===== config.mk =====
export PLATFORM = ihp-sg13g2
export DESIGN_NAME = bp_update_arbiter
export DESIGN_NICKNAME = d
export VERILOG_FILES = /design/src/rtl/bp_update_arbiter.sv
export SDC_FILE = /design/constraint.sdc
export NUM_CORES = 1
export LEC_CHECK = 0
export ABC_AREA = 0
export BUFFER_PORTS_ARGS = -buffer_cell sg13g2_buf_2
export CAP_MARGIN = 20
export CORE_MARGIN = 20
export CORE_UTILIZATION = 45
export CTS_CLUSTER_SIZE = 5
export DETAILED_ROUTE_END_ITERATION = 8
export GPL_ROUTABILITY_DRIVEN = 0
export PLACE_DENSITY_LB_ADDON = 0.25
export SYNTH_ARGS = -nofsm -noshare
export SYNTH_HDL_FRONTEND = slang
export SYNTH_SLANG_ARGS = --single-unit

===== constraint.sdc =====
create_clock -name clk -period 1.74 [get_ports clk]
set_clock_uncertainty 0.15 [all_clocks]
set_input_delay 0.087 -clock clk [delete_from_list [all_inputs] [get_ports clk]]
set_output_delay 0.087 -clock clk [all_outputs]
set_load 0.005 [all_outputs]

===== src/rtl/bp_update_arbiter.sv =====
// bp_update_arbiter
//
// Arbitrates branch-resolution updates from two branch units onto the single
// insertion port of the branch predictor. Requests that cannot cause an
// insertion (not taken, or already owning a predictor entry) are accepted and
// dropped. Same-cycle duplicates with equal source PC are merged. Survivors are
// buffered in an in-order FIFO whose head is issued at one update per cycle.
//
// Ports:
//   clk, rst            clock, synchronous active-high reset
//   IN_flush            discard buffered updates (head still issued this cycle)
//   IN_valid[1:0]       request valid per branch unit
//   IN_branchID/Addr/Dest/Taken/IsJump   request payload per branch unit
//   OUT_ready[1:0]      request accepted when valid & ready (combinational)
//   OUT_branch*         FIFO head presented to the predictor (zero when invalid)
//   OUT_fifoCount       FIFO occupancy
//   OUT_filteredCount   requests dropped by filter or merge (wrapping)
//   OUT_issuedCount     updates issued to the predictor (wrapping)
module bp_update_arbiter #(
  parameter int unsigned FIFO_DEPTH = 4,
  parameter int unsigned ID_BITS    = 6,
  parameter int unsigned CNT_BITS   = 16
) (
  input  logic                              clk,
  input  logic                              rst,
  input  logic                              IN_flush,
  input  logic [1:0]                        IN_valid,
  input  logic [1:0][ID_BITS-1:0]           IN_branchID,
  input  logic [1:0][31:0]                  IN_branchAddr,
  input  logic [1:0][31:0]                  IN_branchDest,
  input  logic [1:0]                        IN_branchTaken,
  input  logic [1:0]                        IN_branchIsJump,
  output logic [1:0]                        OUT_ready,
  output logic                              OUT_branchValid,
  output logic [ID_BITS-1:0]                OUT_branchID,
  output logic [31:0]                       OUT_branchAddr,
  output logic [31:0]                       OUT_branchDest,
  output logic                              OUT_branchTaken,
  output logic                              OUT_branchIsJump,
  output logic [$clog2(FIFO_DEPTH):0]       OUT_fifoCount,
  output logic [CNT_BITS-1:0]               OUT_filteredCount,
  output logic [CNT_BITS-1:0]               OUT_issuedCount
);

  localparam int unsigned PW = $clog2(FIFO_DEPTH);
  localparam int unsigned CW = PW + 1;

  typedef struct packed {
    logic [ID_BITS-1:0] id;
    logic [31:0]        addr;
    logic [31:0]        dest;
    logic               taken;
    logic               jump;
  } entry_t;

  entry_t                mem [FIFO_DEPTH];
  logic [CW-1:0]         count_q, count_d;
  logic [PW-1:0]         wptr_q, wptr_d;
  logic [PW-1:0]         rptr_q, rptr_d;
  logic                  prio_q, prio_d;
  logic [CNT_BITS-1:0]   filt_q, filt_d;
  logic [CNT_BITS-1:0]   issued_q, issued_d;

  entry_t                in_ent [2];
  logic [1:0]            useful;
  logic                  merge;
  logic [CW-1:0]         free;
  logic [1:0]            ready;
  logic [1:0]            enq;
  logic                  enq_p, enq_o;
  logic [1:0]            enq_n;
  logic [1:0]            filt_inc;
  logic                  deq;
  logic [PW-1:0]         wptr_o;

  always_comb begin
    for (int i = 0; i < 2; i++) begin
      in_ent[i] = '{id:    IN_branchID[i],
                    addr:  IN_branchAddr[i],
                    dest:  IN_branchDest[i],
                    taken: IN_branchTaken[i],
                    jump:  IN_branchIsJump[i]};
      useful[i] = IN_valid[i] & IN_branchTaken[i] & (&IN_branchID[i]);
    end
  end

  assign merge = useful[0] & useful[1] & (IN_branchAddr[0] == IN_branchAddr[1]);
  // Free slots from the registered count only; a same-cycle pop is not credited.
  assign free  = CW'(FIFO_DEPTH) - count_q;

  always_comb begin
    ready = 2'b00;
    if (!rst && !IN_flush) begin
      for (int i = 0; i < 2; i++) begin
        if (IN_valid[i]) begin
          if (!useful[i]) begin
            ready[i] = 1'b1;
          end else if (1'(i) == prio_q) begin
            ready[i] = (free >= CW'(1));
          end else if (merge) begin
            // Merged duplicate: dropped, so it never needs a slot.
            ready[i] = 1'b1;
          end else begin
            ready[i] = (free >= CW'(2)) || ((free == CW'(1)) && !useful[prio_q]);
          end
        end
      end
    end
  end

  assign OUT_ready = ready;

  assign enq_p = useful[prio_q] & ready[prio_q];
  assign enq_o = useful[~prio_q] & ~merge & ready[~prio_q];

  always_comb begin
    enq          = 2'b00;
    enq[prio_q]  = enq_p;
    enq[~prio_q] = enq_o;
  end

  assign enq_n    = {1'b0, enq_p} + {1'b0, enq_o};
  assign filt_inc = {1'b0, IN_valid[0] & ready[0] & ~enq[0]}
                  + {1'b0, IN_valid[1] & ready[1] & ~enq[1]};
  assign deq      = (count_q != '0);
  // The priority input takes the lower slot when both are written.
  assign wptr_o   = enq_p ? wptr_q + PW'(1) : wptr_q;

  always_comb begin
    count_d  = count_q + CW'(enq_n) - CW'(deq);
    wptr_d   = wptr_q + PW'(enq_n);
    rptr_d   = rptr_q + PW'(deq);
    prio_d   = prio_q ^ (enq_p | enq_o);
    filt_d   = filt_q + CNT_BITS'(filt_inc);
    issued_d = issued_q + CNT_BITS'(deq);
    if (IN_flush) begin
      count_d = '0;
      wptr_d  = '0;
      rptr_d  = '0;
    end
  end

  always_ff @(posedge clk) begin
    if (rst) begin
      count_q  <= '0;
      wptr_q   <= '0;
      rptr_q   <= '0;
      prio_q   <= 1'b0;
      filt_q   <= '0;
      issued_q <= '0;
    end else begin
      count_q  <= count_d;
      wptr_q   <= wptr_d;
      rptr_q   <= rptr_d;
      prio_q   <= prio_d;
      filt_q   <= filt_d;
      issued_q <= issued_d;
    end
  end

  // Storage needs no reset: reads are gated by count and writes by ready.
  always_ff @(posedge clk) begin
    if (enq_p) mem[wptr_q] <= in_ent[prio_q];
    if (enq_o) mem[wptr_o] <= in_ent[~prio_q];
  end

  entry_t head;
  assign head = deq ? mem[rptr_q] : '0;

  assign OUT_branchValid   = deq;
  assign OUT_branchID      = head.id;
  assign OUT_branchAddr    = head.addr;
  assign OUT_branchDest    = head.dest;
  assign OUT_branchTaken   = head.taken;
  assign OUT_branchIsJump  = head.jump;
  assign OUT_fifoCount     = count_q;
  assign OUT_filteredCount = filt_q;
  assign OUT_issuedCount   = issued_q;

endmodule


==> results by group <==
Timing
  – Slew headroom: between 80% and 90%
  – TNS Setup: -47.75 ns
  – Max-fanout violation count: 1
  – Final hold violation count: 0
  – Fin worst setup slack: -0.275 ns
  – WHS: roughly 0.055 ns
  – Unrepaired setup endpoints after global routing: true
  – Max Clk Rate: between 400 and 500 MHz
  – Worst-margin pin slew: between 0.2 and 0.3 ns
  – Final count of pins violating max slew: 0
  – Tcrit/Tclk final: 116%
  – Setup violation total in the final timing report: between 300 and 400
  – Final min period: between 2 and 2.5 ns

Finish
  – Ant. Diodes: 0
  – Final net count: ~3400
  – Layout area overhead: 42.2%
  – Share of cells above drive strength 1: about a quarter
  – Non-Filler Instances: 3259

Yosys
  – Syn. warnings: 1
  – Synth top area share: roughly two fifths
  – Area leader, netlist: dfrbpq_1
  – Ys flop type: dfrbpq_1
  – Register area share after synthesis: about two fifths
  – Synth Register Bits: 328
  – Top-count cell post-synth: dfrbpq_1
  – Syn Area/Cell: 18.1 um2
  – Top post-synthesis cells by count: dfrbpq_1 (328), a221oi_1 (207), mux2_1 (179)
  – Mapped Area: between 40000 and 50000 um2
  – Top post-synthesis cells by area: dfrbpq_1 (40%), mux2_1 (8.1%), a221oi_1 (7.5%), mux4_1 (6.8%), a22oi_1 (3.0%)
  – Synth Instances: between 2000 and 2500
  – Yosys cell types: 39

Floorplan
  – Die area: about 110000 um2
  – Core area: approximately 88000 um2
  – FP Rows: between 70 and 80
  – Number of top-level pins: about 260
  – Die height: around 340 um
  – Tap Count: 0
  – Die width: about 340 um
  – Starting Density: between 40% and 50%

Global routing
  – Initial antenna violation count: 0
  – Grt total ovfl: 0
  – GRT Total Usage: between 10% and 20%
  – Largest net degree at the start of global routing: 17
  – First-pass GRT wire length: 157000 um
  – Vias in the first global route: 20900

Setup path
  – R2r worst-path depth: 13
  – WS Path Type: flip-flop to flip-flop
  – Arr. time, crit path: approximately 2.1 ns
  – Required @ worst endpoint: about 1.8 ns
  – Reg2reg end: mem[1][14]
  – Worst-path cell chain: nand3b_1 -> or3_1 -> buf_1 -> nand4_1 -> buf_2 -> a221oi_1 -> o21ai_1 -> nand4_1 -> buf_4 -> buf_16 -> buf_16 -> mux2_1 -> mux2_1
  – Max incr delay on CP: 0.18 ns
  – Crit-path max FO: 8
  – Slowest CP cell: dfrbpq_2
  – Critical path startpoint category: flip-flop
  – Internal reg-to-reg setup slack: -0.28 ns
  – R2r startpoint: OUT_fifoCount[2]
  – Crit. End Element: flip-flop

CTS
  – CTS tree: done
  – H-tree levels: 4
  – Reg clk slew, reported paths: approximately 0.020 ns
  – CTS buffer count: a little over 80
  – Root Driver: buf_16
  – Clk sink count: approximately 330
  – Clock Latency Late Sink: 0.33 ns
  – Worst-case clock buffer depth: 3

Power
  – VDD IR max: 8.42 mV
  – Pwr/cell area: just over 400 nW/um2
  – P_leak: 2530 nW

Min path
  – Beginning of the worst hold path: IN_branchAddr[2]
  – Hold Crit Class: primary input to flip-flop
  – Hold Path End: mem[0][36]
  – Worst Hold Depth: 4

Job
  – Max Cap Viol: 0

Placed design
  – DP HPWL: just under 80000 um
  – Port Buf Inserts: around 260
  – Placed insts: a little under 3000

Outcome
  – Status: complete, but fails checks
  – Failing checks: fanout limit, setup timing

Route
  – DR WL/cell: between 30 and 40 um
  – Post-detailed-route count of antenna-violating nets: 0
  – # DRC: 0
  – TritonRoute pass-1 iters: 5
  – 1st-iter DRT viols: between 1000 and 1500
  – Vias: between 20000 and 25000
  – Via/cell ratio: roughly 6.4
  – Routed wire length: approximately 110000 um
flip-flops by register name, summed over array words and instances, names as in the netlist:
signal / cells
OUT_fifoCount: 3
OUT_filteredCount: 16
OUT_issuedCount: 16
mem: 288
prio_q: 1
rptr_q: 2
wptr_q: 2
timing repair:
action | in CTS | in global routing
gates resized for setup | 217 | 122
hold buffers | 111 | 1
endpoints found under the hold margin | 161 | 4
pin swaps | 132 | 106
setup endpoints to repair | 354 | 366
cloned | 0 | 0
setup buffers | 57 | 51
per-layer routing:
metal   GRT usage, %  vias up  routed length, um
Metal1             -    10300                  -
Metal2          28.5     9604              53600
Metal3          18.3      890              46000
Metal4         0.822       14               6480
Metal5             0        -                 71
how the worst max path moves through the flow:
stage | from | end | slack, ns | depth (start not counted)
after CTS | OUT_fifoCount[0] | mem[1][24] | -0.15 | 13
after floorplan | rst | mem[3][22] | -0.03 | 15
after global routing | OUT_fifoCount[2] | mem[3][29] | -0.38 | 12
after global placement | IN_valid[1] | mem[3][24] | -0.49 | 13
final | OUT_fifoCount[2] | mem[1][14] | -0.28 | 13
after detailed placement | IN_branchID[7] | mem[2][43] | -0.79 | 17
critical path: cells and delay by family, from the launching register on:
| family | cells | cell delay, ns |
|---|---|---|
| and+or+nand+nor | 4 | 0.45 |
| muxes | 2 | 0.27 |
| buffers and inverters | 5 | 0.52 |
| AOI/OAI and AO/OA | 2 | 0.30 |
| DFF | 1 | 0.18 |
metrics by stage:
step | total power [W] | setup slack, ns | cell area, um2 | util (%)
6_report | 0.0232 | -0.275 | 57100 | 64.9
5_1_grt | 0.0237 | -0.382 | 57100 | 64.9
4_1_cts | 0.0232 | -0.146 | 55600 | 63.1
3_5_place_dp | 0.0119 | -0.785 | 46900 | 53.2
3_3_place_gp | 0.0118 | -0.490 | 46900 | 53.2
2_1_floorplan | 0.0115 | -0.0254 | 42600 | -
cell usage in the layout, fill, tap and decap left out, types with 72 or more instances in the layout:
cell type / netlist / final
a22oi_1: 110 / 110
a21oi_2: 49 / 81
nand3b_1: 85 / 85
buf_2: 113 / 335
dlygate4sd3_1: 0 / 112
buf_8: 20 / 111
buf_16: 14 / 180
and2_1: 82 / 80
tiehi: 1 / 328
dfrbpq_1: 328 / 322
buf_1: 153 / 301
a221oi_1: 207 / 207
mux4_1: 72 / 72
mux2_1: 179 / 179
nor2_1: 141 / 136
o21ai_1: 111 / 111
report_power, final:
group | switching (W) | total, W | internal (W)
logic | 0.000607 | 0.00129 | 0.000683
registers | 0.000140 | 0.0107 | 0.0106
clock network | 0.00309 | 0.0112 | 0.00808
area by class of cell:
| cell class | instances | area [um2] |
|---|---|---|
| fill | 4023 | 30900 |
| multi-input combinational | 1480 | 19900 |
| sequential | 328 | 16100 |
| timing repair buffer | 987 | 14100 |
| clock buffer | 100 | 4420 |
| tie | 328 | 2380 |
| inverter | 35 | 200 |
| clock inverter | 1 | 7.26 |
cell families after synthesis:
| logic type | after synthesis | synth area share [%] |
|---|---|---|
| AO/OA/AOI/OAI | 618 | 18.5 |
| AND/OR/NAND/NOR | 546 | 12.9 |
| buffers and inverters | 410 | 11.3 |
| flip-flops | 328 | 40.0 |
| multiplexers | 252 | 15.0 |
| XOR/XNOR | 64 | 2.31 |
| other | 1 | 0.0181 |
Note: power is estimated with default switching activity, not from simulation.
